===== config.mk =====
export PLATFORM = ihp-sg13g2
export DESIGN_NAME = mcpu_ctrl_flat
export DESIGN_NICKNAME = d
export VERILOG_FILES = /design/src/rtl/mcpu_pkg.sv /design/src/rtl/mcpu_ctrl_if.sv /design/src/rtl/mcpu_alu_dec.sv /design/src/rtl/mcpu_ctrl.sv /design/src/flat_wrapper.sv
export SDC_FILE = /design/constraint.sdc
export NUM_CORES = 1
export LEC_CHECK = 0
export BUFFER_PORTS_ARGS = -buffer_cell sg13g2_buf_2
export CAP_MARGIN = 30
export CORE_UTILIZATION = 35
export CTS_CLUSTER_DIAMETER = 60
export DETAILED_ROUTE_END_ITERATION = 6
export PLACE_DENSITY_LB_ADDON = 0.2
export SYNTH_ARGS = -nofsm -noshare
export SYNTH_HDL_FRONTEND = slang
export SYNTH_SLANG_ARGS = --single-unit

===== constraint.sdc =====
create_clock -name clk -period 1.5 [get_ports clk]
set_input_delay 0.3 -clock clk [delete_from_list [all_inputs] [get_ports clk]]
set_output_delay 0.3 -clock clk [all_outputs]
set_load 0.1 [all_outputs]

===== src/rtl/mcpu_pkg.sv =====
// Shared definitions for the multicycle MIPS control unit: state codes, ALU op codes,
// opcode/funct constants, datapath select codes and the control-word struct.
// Optional illegal-instruction trap: MCPU_CTRL_ILLEGAL_TRAP_EN.
package mcpu_pkg;

  localparam int unsigned STATE_W = 4;
  localparam int unsigned ALUOP_W = 3;

`ifdef MCPU_CTRL_ILLEGAL_TRAP_EN
  typedef enum logic [STATE_W-1:0] {
    StFetch   = 4'd0,
    StDecode  = 4'd1,
    StExe     = 4'd2,
    StMemRd   = 4'd3,
    StMemWr   = 4'd4,
    StWbMem   = 4'd5,
    StWbAlu   = 4'd6,
    StBranch  = 4'd7,
    StJump    = 4'd8,
    StIllegal = 4'd9
  } state_e;
`else
  typedef enum logic [STATE_W-1:0] {
    StFetch  = 4'd0,
    StDecode = 4'd1,
    StExe    = 4'd2,
    StMemRd  = 4'd3,
    StMemWr  = 4'd4,
    StWbMem  = 4'd5,
    StWbAlu  = 4'd6,
    StBranch = 4'd7,
    StJump   = 4'd8
  } state_e;
`endif

  localparam logic [ALUOP_W-1:0] ALUOP_ADD = 3'd0;
  localparam logic [ALUOP_W-1:0] ALUOP_SUB = 3'd1;
  localparam logic [ALUOP_W-1:0] ALUOP_AND = 3'd2;
  localparam logic [ALUOP_W-1:0] ALUOP_OR  = 3'd3;
  localparam logic [ALUOP_W-1:0] ALUOP_SLT = 3'd4;
  localparam logic [ALUOP_W-1:0] ALUOP_LUI = 3'd5;

  localparam logic [5:0] OP_RTYPE = 6'h00;
  localparam logic [5:0] OP_J     = 6'h02;
  localparam logic [5:0] OP_JAL   = 6'h03;
  localparam logic [5:0] OP_BEQ   = 6'h04;
  localparam logic [5:0] OP_BNE   = 6'h05;
  localparam logic [5:0] OP_ADDI  = 6'h08;
  localparam logic [5:0] OP_ADDIU = 6'h09;
  localparam logic [5:0] OP_ANDI  = 6'h0C;
  localparam logic [5:0] OP_ORI   = 6'h0D;
  localparam logic [5:0] OP_LUI   = 6'h0F;
  localparam logic [5:0] OP_LB    = 6'h20;
  localparam logic [5:0] OP_LW    = 6'h23;
  localparam logic [5:0] OP_LBU   = 6'h24;
  localparam logic [5:0] OP_SW    = 6'h2B;

  localparam logic [5:0] FN_JR   = 6'h08;
  localparam logic [5:0] FN_ADDU = 6'h21;
  localparam logic [5:0] FN_SUBU = 6'h23;
  localparam logic [5:0] FN_AND  = 6'h24;
  localparam logic [5:0] FN_OR   = 6'h25;
  localparam logic [5:0] FN_SLT  = 6'h2A;

  localparam logic [1:0] NPC_PC4 = 2'd0;
  localparam logic [1:0] NPC_BR  = 2'd1;
  localparam logic [1:0] NPC_JMP = 2'd2;
  localparam logic [1:0] NPC_RS  = 2'd3;

  localparam logic [1:0] WD_ALU  = 2'd0;
  localparam logic [1:0] WD_MEM  = 2'd1;
  localparam logic [1:0] WD_BYTE = 2'd2;
  localparam logic [1:0] WD_PC   = 2'd3;

  localparam logic [1:0] GPR_RD = 2'd0;
  localparam logic [1:0] GPR_RT = 2'd1;
  localparam logic [1:0] GPR_RA = 2'd2;

  localparam logic [1:0] SRCB_RT    = 2'd0;
  localparam logic [1:0] SRCB_FOUR  = 2'd1;
  localparam logic [1:0] SRCB_IMM   = 2'd2;
  localparam logic [1:0] SRCB_IMMSH = 2'd3;

  // Complete control word; zero means "idle, no side effects".
  typedef struct packed {
    logic               pc_write;
    logic               ir_write;
    logic               reg_write;
    logic               mem_write;
    logic               iord;
    logic               ext16_op;
    logic               ext8_op;
    logic               alusrca;
    logic [1:0]         alusrcb;
    logic [ALUOP_W-1:0] aluop;
    logic [1:0]         gpr_sel;
    logic [1:0]         wd_sel;
    logic [1:0]         npc_op;
    logic               instr_done;
  } ctl_t;

  function automatic logic is_load(logic [5:0] op);
    return (op == OP_LW) || (op == OP_LB) || (op == OP_LBU);
  endfunction

endpackage


===== src/rtl/mcpu_ctrl_if.sv =====
// Control-unit to datapath bundle. master = control unit, slave = datapath.
// Optional illegal-instruction flag: MCPU_CTRL_ILLEGAL_TRAP_EN.
interface mcpu_ctrl_if;
  logic [5:0]                   op;
  logic [5:0]                   funct;
  logic                         zero;
  logic                         pc_write;
  logic                         ir_write;
  logic                         reg_write;
  logic                         mem_write;
  logic                         iord;
  logic                         ext16_op;
  logic                         ext8_op;
  logic                         alusrca;
  logic [1:0]                   alusrcb;
  logic [mcpu_pkg::ALUOP_W-1:0] aluop;
  logic [1:0]                   gpr_sel;
  logic [1:0]                   wd_sel;
  logic [1:0]                   npc_op;
  logic                         instr_done;
  logic [31:0]                  retired;
`ifdef MCPU_CTRL_ILLEGAL_TRAP_EN
  logic                         illegal;

  modport master (
    input  op, funct, zero,
    output pc_write, ir_write, reg_write, mem_write, iord, ext16_op, ext8_op, alusrca,
           alusrcb, aluop, gpr_sel, wd_sel, npc_op, instr_done, retired, illegal
  );
  modport slave (
    output op, funct, zero,
    input  pc_write, ir_write, reg_write, mem_write, iord, ext16_op, ext8_op, alusrca,
           alusrcb, aluop, gpr_sel, wd_sel, npc_op, instr_done, retired, illegal
  );
`else
  modport master (
    input  op, funct, zero,
    output pc_write, ir_write, reg_write, mem_write, iord, ext16_op, ext8_op, alusrca,
           alusrcb, aluop, gpr_sel, wd_sel, npc_op, instr_done, retired
  );
  modport slave (
    output op, funct, zero,
    input  pc_write, ir_write, reg_write, mem_write, iord, ext16_op, ext8_op, alusrca,
           alusrcb, aluop, gpr_sel, wd_sel, npc_op, instr_done, retired
  );
`endif
endinterface


===== src/rtl/mcpu_alu_dec.sv =====
// Combinational decode of op/funct into the ALU operation and 16-bit extender mode used in
// EXE. legal_o flags instructions that take the EXE path (ALU ops, loads, stores).
module mcpu_alu_dec
  import mcpu_pkg::*;
(
  input  logic [5:0]         op_i,
  input  logic [5:0]         funct_i,
  output logic [ALUOP_W-1:0] aluop_o,
  output logic               ext16_op_o,
  output logic               legal_o
);

  // Map opcode (and funct for R-type) to ALU control.
  always_comb begin
    aluop_o    = ALUOP_ADD;
    ext16_op_o = 1'b0;
    legal_o    = 1'b1;
    case (op_i)
      OP_RTYPE: begin
        case (funct_i)
          FN_ADDU: aluop_o = ALUOP_ADD;
          FN_SUBU: aluop_o = ALUOP_SUB;
          FN_AND:  aluop_o = ALUOP_AND;
          FN_OR:   aluop_o = ALUOP_OR;
          FN_SLT:  aluop_o = ALUOP_SLT;
          default: legal_o = 1'b0;
        endcase
      end
      OP_ADDI, OP_ADDIU, OP_LW, OP_SW, OP_LB, OP_LBU: begin
        aluop_o    = ALUOP_ADD;
        ext16_op_o = 1'b1;
      end
      OP_ANDI: aluop_o = ALUOP_AND;
      OP_ORI:  aluop_o = ALUOP_OR;
      OP_LUI:  aluop_o = ALUOP_LUI;
      default: legal_o = 1'b0;
    endcase
  end

endmodule


===== src/rtl/mcpu_ctrl.sv =====
// Multicycle MIPS control unit: Moore FSM sequencing FETCH/DECODE/EXE/MEM/WB per instruction
// and counting retired instructions. Optional trap on unsupported instructions:
// MCPU_CTRL_ILLEGAL_TRAP_EN (otherwise they retire nothing and behave as a NOP).
module mcpu_ctrl
  import mcpu_pkg::*;
(
  input  logic       clk,
  input  logic       rstn,
  mcpu_ctrl_if.master bus
);

  state_e             state_q, state_d;
  logic [31:0]        retired_q;
  ctl_t               ctl, ctl_out;
  logic [ALUOP_W-1:0] dec_aluop;
  logic               dec_ext16;
  logic               dec_legal;
  logic               is_rtype, is_jr, is_jump, is_branch;

  mcpu_alu_dec u_alu_dec (
    .op_i       (bus.op),
    .funct_i    (bus.funct),
    .aluop_o    (dec_aluop),
    .ext16_op_o (dec_ext16),
    .legal_o    (dec_legal)
  );

  assign is_rtype  = (bus.op == OP_RTYPE);
  assign is_jr     = is_rtype && (bus.funct == FN_JR);
  assign is_jump   = (bus.op == OP_J) || (bus.op == OP_JAL) || is_jr;
  assign is_branch = (bus.op == OP_BEQ) || (bus.op == OP_BNE);

  // State register.
  always_ff @(posedge clk or negedge rstn) begin
    if (!rstn) begin
      state_q <= StFetch;
    end else begin
      state_q <= state_d;
    end
  end

  // Next-state and per-state control word.
  always_comb begin
    ctl     = '0;
    state_d = state_q;
    case (state_q)
      StFetch: begin
        ctl.ir_write = 1'b1;
        ctl.pc_write = 1'b1;
        ctl.alusrcb  = SRCB_FOUR;
        ctl.aluop    = ALUOP_ADD;
        ctl.npc_op   = NPC_PC4;
        state_d      = StDecode;
      end
      StDecode: begin
        // Branch target is computed speculatively into ALUOut here.
        ctl.alusrcb  = SRCB_IMMSH;
        ctl.aluop    = ALUOP_ADD;
        ctl.ext16_op = 1'b1;
        if (is_jump) begin
          state_d = StJump;
        end else if (is_branch) begin
          state_d = StBranch;
        end else if (dec_legal) begin
          state_d = StExe;
        end else begin
`ifdef MCPU_CTRL_ILLEGAL_TRAP_EN
          state_d = StIllegal;
`else
          state_d = StFetch;
`endif
        end
      end
      StExe: begin
        ctl.alusrca  = 1'b1;
        ctl.alusrcb  = is_rtype ? SRCB_RT : SRCB_IMM;
        ctl.aluop    = dec_aluop;
        ctl.ext16_op = dec_ext16;
        if (is_load(bus.op)) begin
          state_d = StMemRd;
        end else if (bus.op == OP_SW) begin
          state_d = StMemWr;
        end else begin
          state_d = StWbAlu;
        end
      end
      StMemRd: begin
        ctl.iord = 1'b1;
        state_d  = StWbMem;
      end
      StMemWr: begin
        ctl.iord       = 1'b1;
        ctl.mem_write  = 1'b1;
        ctl.instr_done = 1'b1;
        state_d        = StFetch;
      end
      StWbMem: begin
        ctl.reg_write  = 1'b1;
        ctl.gpr_sel    = GPR_RT;
        ctl.wd_sel     = (bus.op == OP_LW) ? WD_MEM : WD_BYTE;
        ctl.ext8_op    = (bus.op == OP_LB);
        ctl.instr_done = 1'b1;
        state_d        = StFetch;
      end
      StWbAlu: begin
        ctl.reg_write  = 1'b1;
        ctl.gpr_sel    = is_rtype ? GPR_RD : GPR_RT;
        ctl.wd_sel     = WD_ALU;
        ctl.instr_done = 1'b1;
        state_d        = StFetch;
      end
      StBranch: begin
        ctl.alusrca    = 1'b1;
        ctl.alusrcb    = SRCB_RT;
        ctl.aluop      = ALUOP_SUB;
        ctl.npc_op     = NPC_BR;
        ctl.pc_write   = (bus.op == OP_BEQ) ? bus.zero : ~bus.zero;
        ctl.instr_done = 1'b1;
        state_d        = StFetch;
      end
      StJump: begin
        ctl.pc_write   = 1'b1;
        ctl.npc_op     = is_jr ? NPC_RS : NPC_JMP;
        ctl.instr_done = 1'b1;
        if (bus.op == OP_JAL) begin
          ctl.reg_write = 1'b1;
          ctl.gpr_sel   = GPR_RA;
          ctl.wd_sel    = WD_PC;
        end
        state_d = StFetch;
      end
`ifdef MCPU_CTRL_ILLEGAL_TRAP_EN
      StIllegal: begin
        // Trap: hold with no side effects until reset.
        state_d = StIllegal;
      end
`endif
      default: begin
        state_d = StFetch;
      end
    endcase
  end

  // Reset forces every output low, including the FETCH enables.
  assign ctl_out = rstn ? ctl : '0;

  // Retired-instruction counter, wraps naturally at 2^32.
  always_ff @(posedge clk or negedge rstn) begin
    if (!rstn) begin
      retired_q <= '0;
    end else if (ctl.instr_done) begin
      retired_q <= retired_q + 32'd1;
    end
  end

  assign bus.pc_write   = ctl_out.pc_write;
  assign bus.ir_write   = ctl_out.ir_write;
  assign bus.reg_write  = ctl_out.reg_write;
  assign bus.mem_write  = ctl_out.mem_write;
  assign bus.iord       = ctl_out.iord;
  assign bus.ext16_op   = ctl_out.ext16_op;
  assign bus.ext8_op    = ctl_out.ext8_op;
  assign bus.alusrca    = ctl_out.alusrca;
  assign bus.alusrcb    = ctl_out.alusrcb;
  assign bus.aluop      = ctl_out.aluop;
  assign bus.gpr_sel    = ctl_out.gpr_sel;
  assign bus.wd_sel     = ctl_out.wd_sel;
  assign bus.npc_op     = ctl_out.npc_op;
  assign bus.instr_done = ctl_out.instr_done;
  assign bus.retired    = retired_q;
`ifdef MCPU_CTRL_ILLEGAL_TRAP_EN
  assign bus.illegal    = rstn && (state_q == StIllegal);
`endif

endmodule


===== src/flat_wrapper.sv =====
// flat-port wrapper written by rule: the top's interface ports become plain ports
module mcpu_ctrl_flat import mcpu_pkg::*;
  (clk, rstn, bus_op, bus_funct, bus_zero, bus_pc_write, bus_ir_write, bus_reg_write, bus_mem_write, bus_iord, bus_ext16_op, bus_ext8_op, bus_alusrca, bus_alusrcb, bus_aluop, bus_gpr_sel, bus_wd_sel, bus_npc_op, bus_instr_done, bus_retired);
  mcpu_ctrl_if bus_i ();
  input  logic clk;
  input  logic rstn;
  input wire logic [$bits(bus_i.op)-1:0] bus_op;
  input wire logic [$bits(bus_i.funct)-1:0] bus_funct;
  input wire logic [$bits(bus_i.zero)-1:0] bus_zero;
  output wire logic [$bits(bus_i.pc_write)-1:0] bus_pc_write;
  output wire logic [$bits(bus_i.ir_write)-1:0] bus_ir_write;
  output wire logic [$bits(bus_i.reg_write)-1:0] bus_reg_write;
  output wire logic [$bits(bus_i.mem_write)-1:0] bus_mem_write;
  output wire logic [$bits(bus_i.iord)-1:0] bus_iord;
  output wire logic [$bits(bus_i.ext16_op)-1:0] bus_ext16_op;
  output wire logic [$bits(bus_i.ext8_op)-1:0] bus_ext8_op;
  output wire logic [$bits(bus_i.alusrca)-1:0] bus_alusrca;
  output wire logic [$bits(bus_i.alusrcb)-1:0] bus_alusrcb;
  output wire logic [$bits(bus_i.aluop)-1:0] bus_aluop;
  output wire logic [$bits(bus_i.gpr_sel)-1:0] bus_gpr_sel;
  output wire logic [$bits(bus_i.wd_sel)-1:0] bus_wd_sel;
  output wire logic [$bits(bus_i.npc_op)-1:0] bus_npc_op;
  output wire logic [$bits(bus_i.instr_done)-1:0] bus_instr_done;
  output wire logic [$bits(bus_i.retired)-1:0] bus_retired;
  assign bus_i.op = bus_op;
  assign bus_i.funct = bus_funct;
  assign bus_i.zero = bus_zero;
  assign bus_pc_write = bus_i.pc_write;
  assign bus_ir_write = bus_i.ir_write;
  assign bus_reg_write = bus_i.reg_write;
  assign bus_mem_write = bus_i.mem_write;
  assign bus_iord = bus_i.iord;
  assign bus_ext16_op = bus_i.ext16_op;
  assign bus_ext8_op = bus_i.ext8_op;
  assign bus_alusrca = bus_i.alusrca;
  assign bus_alusrcb = bus_i.alusrcb;
  assign bus_aluop = bus_i.aluop;
  assign bus_gpr_sel = bus_i.gpr_sel;
  assign bus_wd_sel = bus_i.wd_sel;
  assign bus_npc_op = bus_i.npc_op;
  assign bus_instr_done = bus_i.instr_done;
  assign bus_retired = bus_i.retired;
  mcpu_ctrl u_core (.clk(clk), .rstn(rstn), .bus(bus_i));
endmodule

# After elaboration in Yosys (flattened, before gate mapping)
# Cells that the tools add are included.
# Widths: inputs -> output; s select.
totals:
  register_bits: 36
  elab_cells: 78
  out_inout_bits: 52
  in_bits: 15
classes:
  eq_ne: 27
  bitwise_logic: 1
  n_reduce_logical: 16
  addsub: 1
  mux: 31
ops:
  columns: ["operator", "n"]
  rows:
  - ["$eq 6x6->1 const B", 9]
  - ["$eq 6x4->1 const B", 6]
  - ["$add 32x1->32 const B", 1]
  - ["$pmux 3 s4", 2]
  - ["$mux 20", 1]
  - ["$pmux 5 s4", 1]
  - ["$eq 4x3->1 const B", 4]
  - ["$pmux 4 s4", 1]
  - ["$eq 6x2->1 const B", 2]
  - ["$eq 6x3->1 const B", 2]
  - ["$mux 1", 12]
  - ["$pmux 4 s3", 1]
  - ["$reduce_or 5->1", 2]
  - ["$reduce_or 9->1", 1]
  - ["$eq 4x2->1 const B", 2]
  - ["$mux 2", 4]
  - ["$mux 4", 2]
  - ["$pmux 1 s2", 4]
  - ["$reduce_or 2->1", 4]
  - ["$logic_not 6->1", 1]
  - ["$mux 3", 2]
  - ["$reduce_or 6->1", 1]
  - ["$logic_or 1x1->1", 5]
  - ["$eq 4x1->1 const B", 1]
  - ["5 further kinds", 5]

# Depth between registers and ports, before layout
logic_depth:
  word_depth: 8
  ltp_mapped: 7
  mapped_depth_nobuf: 6

# Cells and area by module
# Synthesis repeated with hierarchy kept, for this count alone.
unflattened:
  cells_unflattened: 248
  area_unflattened_um2: 3937.1
modules_own_cells:
  columns: ["module", "area_per_inst_um2", "cells_per_inst", "instances"]
  rows:
  - ["mcpu_ctrl", 3625.1, 216, 1]
  - ["mcpu_alu_dec", 312.0, 32, 1]

# Least setup slack after synthesis
# No wires, ideal clock.
synth_path:
  path_type: "input-to-output"
  startpoint: "in bus_op[2]"
  endpoint: "out bus_aluop[1]"
  stages: 6
  t_arrival_ns: 2.217
  slack_ns: -1.017
  cell_sequence: "buf_1 > nor4_1 > nand4_1 > nor2_1 > a22oi_1 > nor4_1"
synth_via:
  elab_chain_cells: 4
  elab_cells_between_ends: 7
synth_rtl:
  columns: ["item", "line", "source"]
  rows:
  - ["start, declared", "flat_wrapper.sv:7", "input wire logic [$bits(bus_i.op)-1:0] bus_op;"]
  - ["$eq 6x4->1 / $logic_not 6->1 (equally long branches)", "mcpu_alu_dec.sv:18", "case (op_i)"]
  - ["$pmux 3 s4 (*)", "mcpu_alu_dec.sv:18", null]
  - ["$pmux 5 s4 (*)", "mcpu_ctrl.sv:46", "case (state_q)"]
  - ["$mux 20 (*)", "mcpu_ctrl.sv:145", "assign ctl_out = rstn ? ctl : '0;"]
  - ["end, declared", "flat_wrapper.sv:19", "output wire logic [$bits(bus_i.aluop)-1:0] bus_aluop;"]
# Mark *: on every way between the ends. The rest lies on a longest branch, timed or not.

# Worst setup path after layout
layout_path:
  startpoint: "in bus_op[0]"
  endpoint: "out bus_npc_op[0]"
layout_via:
  elab_chain_cells: 5
layout_rtl:
  columns: ["item", "line", "source"]
  rows:
  - ["$logic_not 6->1", "mcpu_ctrl.sv:28", "assign is_rtype = (bus.op == OP_RTYPE);"]
  - ["$logic_and 1x1->1", "mcpu_ctrl.sv:29", "assign is_jr = is_rtype && (bus.funct == FN_JR);"]
  - ["$mux 1", "mcpu_ctrl.sv:123", "ctl.npc_op = is_jr ? NPC_RS : NPC_JMP;"]
  - ["$pmux 2 s2", "mcpu_ctrl.sv:46", null]
  - ["$mux 20", "mcpu_ctrl.sv:145", null]
  - ["end, declared", "flat_wrapper.sv:22", "output wire logic [$bits(bus_i.npc_op)-1:0] bus_npc_op;"]
# No other way between the ends.

==> results.py <==
metrics = {
    "global_routing": {
        "grt_first_pass_wirelength_um": 13700,
        "grt_pass1_vias": 2151,
        "overflow": 0,
        "grt_usage": 0.0622,
        "grt_start_max_net_pins": 9,
        "antenna_found_initial": 0,
    },
    "place": {
        "hpwlAfterDp_um": 6810,
        "port_buffers": 66,
        "gp_congestion": 0.511,
        "pre_cts_ws_ns": -0.0499,
    },
    "clocking": {
        "clk-insertion-delay-late_ns": 0.22,
        "clkTransAtPathRegs_ns": 0.04,
        "clock-sinks": 36,
        "cts_tree": "built",
        "cts.path.max_buffers": 2,
        "cts_buffers": 9,
        "clock-root-buffer": "buf_4",
        "htreeDepth": 3,
    },
    "final_layout": {
        "num-fill-cells": 576,
        "nets": 381,
        "multi_input_area_mm2": 0.00200,
        "final-seq-area_mm2": 0.00180,
        "layout_common_cells": "buf_1, buf_2, xnor2_1",
        "area_growth_pct": 57.7,
        "final_util": 0.564,
        "n_antenna_cell": 0,
        "drive_gt1_frac": 0.385,
    },
    "power": {
        "switching_share": 0.345,
        "power.switching_mw": 1.23,
        "seq_power_share": 0.430,
        "peakVddDrop_mv": 6.40,
        "totalPowerFinal_mw": 3.57,
        "p_int_mw": 2.34,
        "power.static_leakage_nw": 344,
        "clockPowerShare": 0.135,
        "combPwrFrac": 0.435,
        "power.density_mw_per_mm2": 598,
    },
    "die": {
        "io_pins": 67,
        "tap_cells": 0,
        "fp-row-count": 27,
        "start_util": 0.358,
        "core_mm2": 0.0106,
        "dieArea_mm2": 0.0193,
        "die_w_um": 139,
        "die_h_um": 139,
    },
    "worst_setup_path": {
        "cp_max_fo": 2,
        "arrival_ns": 1.22,
        "critPathKind": "primary input to output pin",
        "crit_top_cell": "buf_16",
        "cpPeakStageDelay_ns": 0.21,
        "crit_path_cell_trace": "buf_16, nor4_2, buf_1, buf_2, nand2_2, or2_1, o21ai_1, buf_16",
        "endpoint_kind": "output pin",
        "cp_data_required_time_ns": 1.20,
        "crit_path_start_kind": "primary input",
        "slowest_stage": "o21ai_1",
        "crit_buf_inv": 4,
        "critical_path.top_delay_family": "buffers and inverters",
    },
    "run": {
        "cap_violations": 0,
    },
    "yosys": {
        "syn_avg_cell_area_um2": 16.0,
        "synthSimpleGateAreaFrac": 0.294,
        "syn_nets": 252,
        "ys_warn_count": 1,
        "netlist_area_mm2": 0.00378,
        "synth_comb_area_leader": "simple AND/OR/NAND/NOR gates",
        "syn_inst": 237,
        "synth_compound_area_frac": 0.0599,
        "synth-xor-area-share": 0.134,
        "ys_seq_area_frac": 0.466,
        "synth_ff_type": "dfrbpq_1",
        "synth.area.mux_share": 0.00480,
        "ys_types": 31,
        "ys_ff_latch": 36,
    },
    "sta": {
        "setup_viol_count_final": 4,
        "period_share": 1.02,
        "period_minus_slack_ns": 1.52,
        "maxSlewHeadroom": 0.889,
        "skew_ns": 0.00738,
        "drv_fanout": 0,
        "setup_tns_ns": -0.0672,
        "hold_viol": 0,
        "setup_ws_ns": -0.0241,
        "report.final.slew_viol_count": 0,
        "worstMarginPinSlew_ns": 0.279,
        "max_freq_mhz": 656,
        "holdWs_ns": 0.286,
        "rsz0062_at_grt": "yes",
    },
    "detailed_routing": {
        "route.detailed.drc": 0,
        "drt_iter0_drc": 142,
        "dr_total_vias": 2019,
        "drtPass1Iterations": 4,
        "postRouteAntennaNets": 0,
        "wirelength_um": 8620,
        "wire_per_inst_um": 23.2,
        "vias_per_cell": 5.44,
    },
    "hold_path": {
        "hold_path.class": "flip-flop to flip-flop",
    },
    "run_status": {
        "violations": "negative setup slack",
        "outcome": "finished with violations",
    },
}
## Yosys cell counts (all sizes together) (2+ instances only)
master / number / area share
dfrbpq: 36 / 0.47
xnor2: 26 / 0.10
nor2: 21 / 0.040
nand2: 19 / 0.036
nand3: 16 / 0.038
nand4: 15 / 0.043
inv: 14 / 0.020
nor3: 13 / 0.033
nor2b: 12 / 0.029
xor2: 9 / 0.035
buf: 8 / 0.021
o21ai: 8 / 0.019
a21oi: 7 / 0.018
nor4: 7 / 0.023
nand2b: 5 / 0.012
a22oi: 4 / 0.011
and3: 4 / 0.013
and2: 3 / 0.0077
or2: 3 / 0.0077
a221oi: 2 / 0.0077
nand3b: 2 / 0.0067
## metrics by stage
step,cell area (um2),std cells
final,5970,371
after global routing,5970,371
after CTS,5760,358
after detailed placement,5460,339
after global placement,5460,339
after floorplan,4000,237
## metal layers
| metal | GRT usage | routed length (um) |
|---|---|---|
| Metal5 | 0 | 0 |
| Metal4 | 0 | 140 |
| Metal3 | 0.0957 | 3760 |
| Metal2 | 0.161 | 4720 |
## path summary, 6_finish.rpt
| check | startpoint | endpoint | slack [ns] | depth (start not counted) |
|---|---|---|---|---|
| min in group asynchronous | rstn | u_core.state_q[2] | 0.36 | 2 |
| setup / recovery | bus_op[0] | bus_npc_op[0] | -0.02 | 8 |
| max in group asynchronous | rstn | u_core.bus.retired[15] | 0.33 | 6 |
| setup reg to reg | u_core.state_q[0] | u_core.bus.retired[25] | 0.13 | 7 |
| hold / removal | u_core.bus.retired[9] | u_core.bus.retired[9] | 0.29 | 1 |
| hold reg to reg | u_core.bus.retired[9] | u_core.bus.retired[9] | 0.29 | 1 |
## power groups by stage
stage / registers, mW / logic, mW / clock network [mW]
floorplan: 1.72 / 0.730 / 0
global placement: 1.55 / 1.43 / 0
detailed placement: 1.55 / 1.43 / 0
CTS: 1.54 / 1.46 / 0.500
global route: 1.54 / 1.62 / 0.540
finish: 1.54 / 1.55 / 0.483
## flip-flops by register name, summed over array words and instances, names as in the netlist
signal              cells
u_core.bus.retired     32
u_core.state_q          4
## area by class of cell
| type | count | share of cell area |
|---|---|---|
| Clock buffer | 12 | 0.0255 |
| Clock inverter | 4 | 0.00365 |
| Inverter | 14 | 0.0149 |
| Multi-Input combinational cell | 179 | 0.336 |
| Sequential cell | 36 | 0.302 |
| Timing Repair Buffer | 126 | 0.318 |
## worst register-to-register path, stage by stage, from the launching register on
cell	delay [ns]
dfrbpq_2	0.22
buf_1	0.08
nor2_1	0.13
a21oi_2	0.18
nor4_2	0.17
buf_1	0.20
nand4_1	0.16
xnor2_1	0.12
## timing repair
action	in CTS	in global routing
pin swaps	9	13
setup buffers	3	14
hold buffers	0	0
endpoints found under the hold margin	0	0
setup endpoints to repair	11	16
gates resized for setup	11	26
## logic make-up (layout without fill, tap and decap cells)
kind of cell / after synthesis / count (layout)
multiplexers: 1 / 1
buffers and inverters: 22 / 156
AND/OR/NAND/NOR: 121 / 121
flip-flops: 36 / 36
AO/OA/AOI/OAI: 22 / 22
XOR/XNOR: 35 / 35
Power figures use the tool's default switching activity.
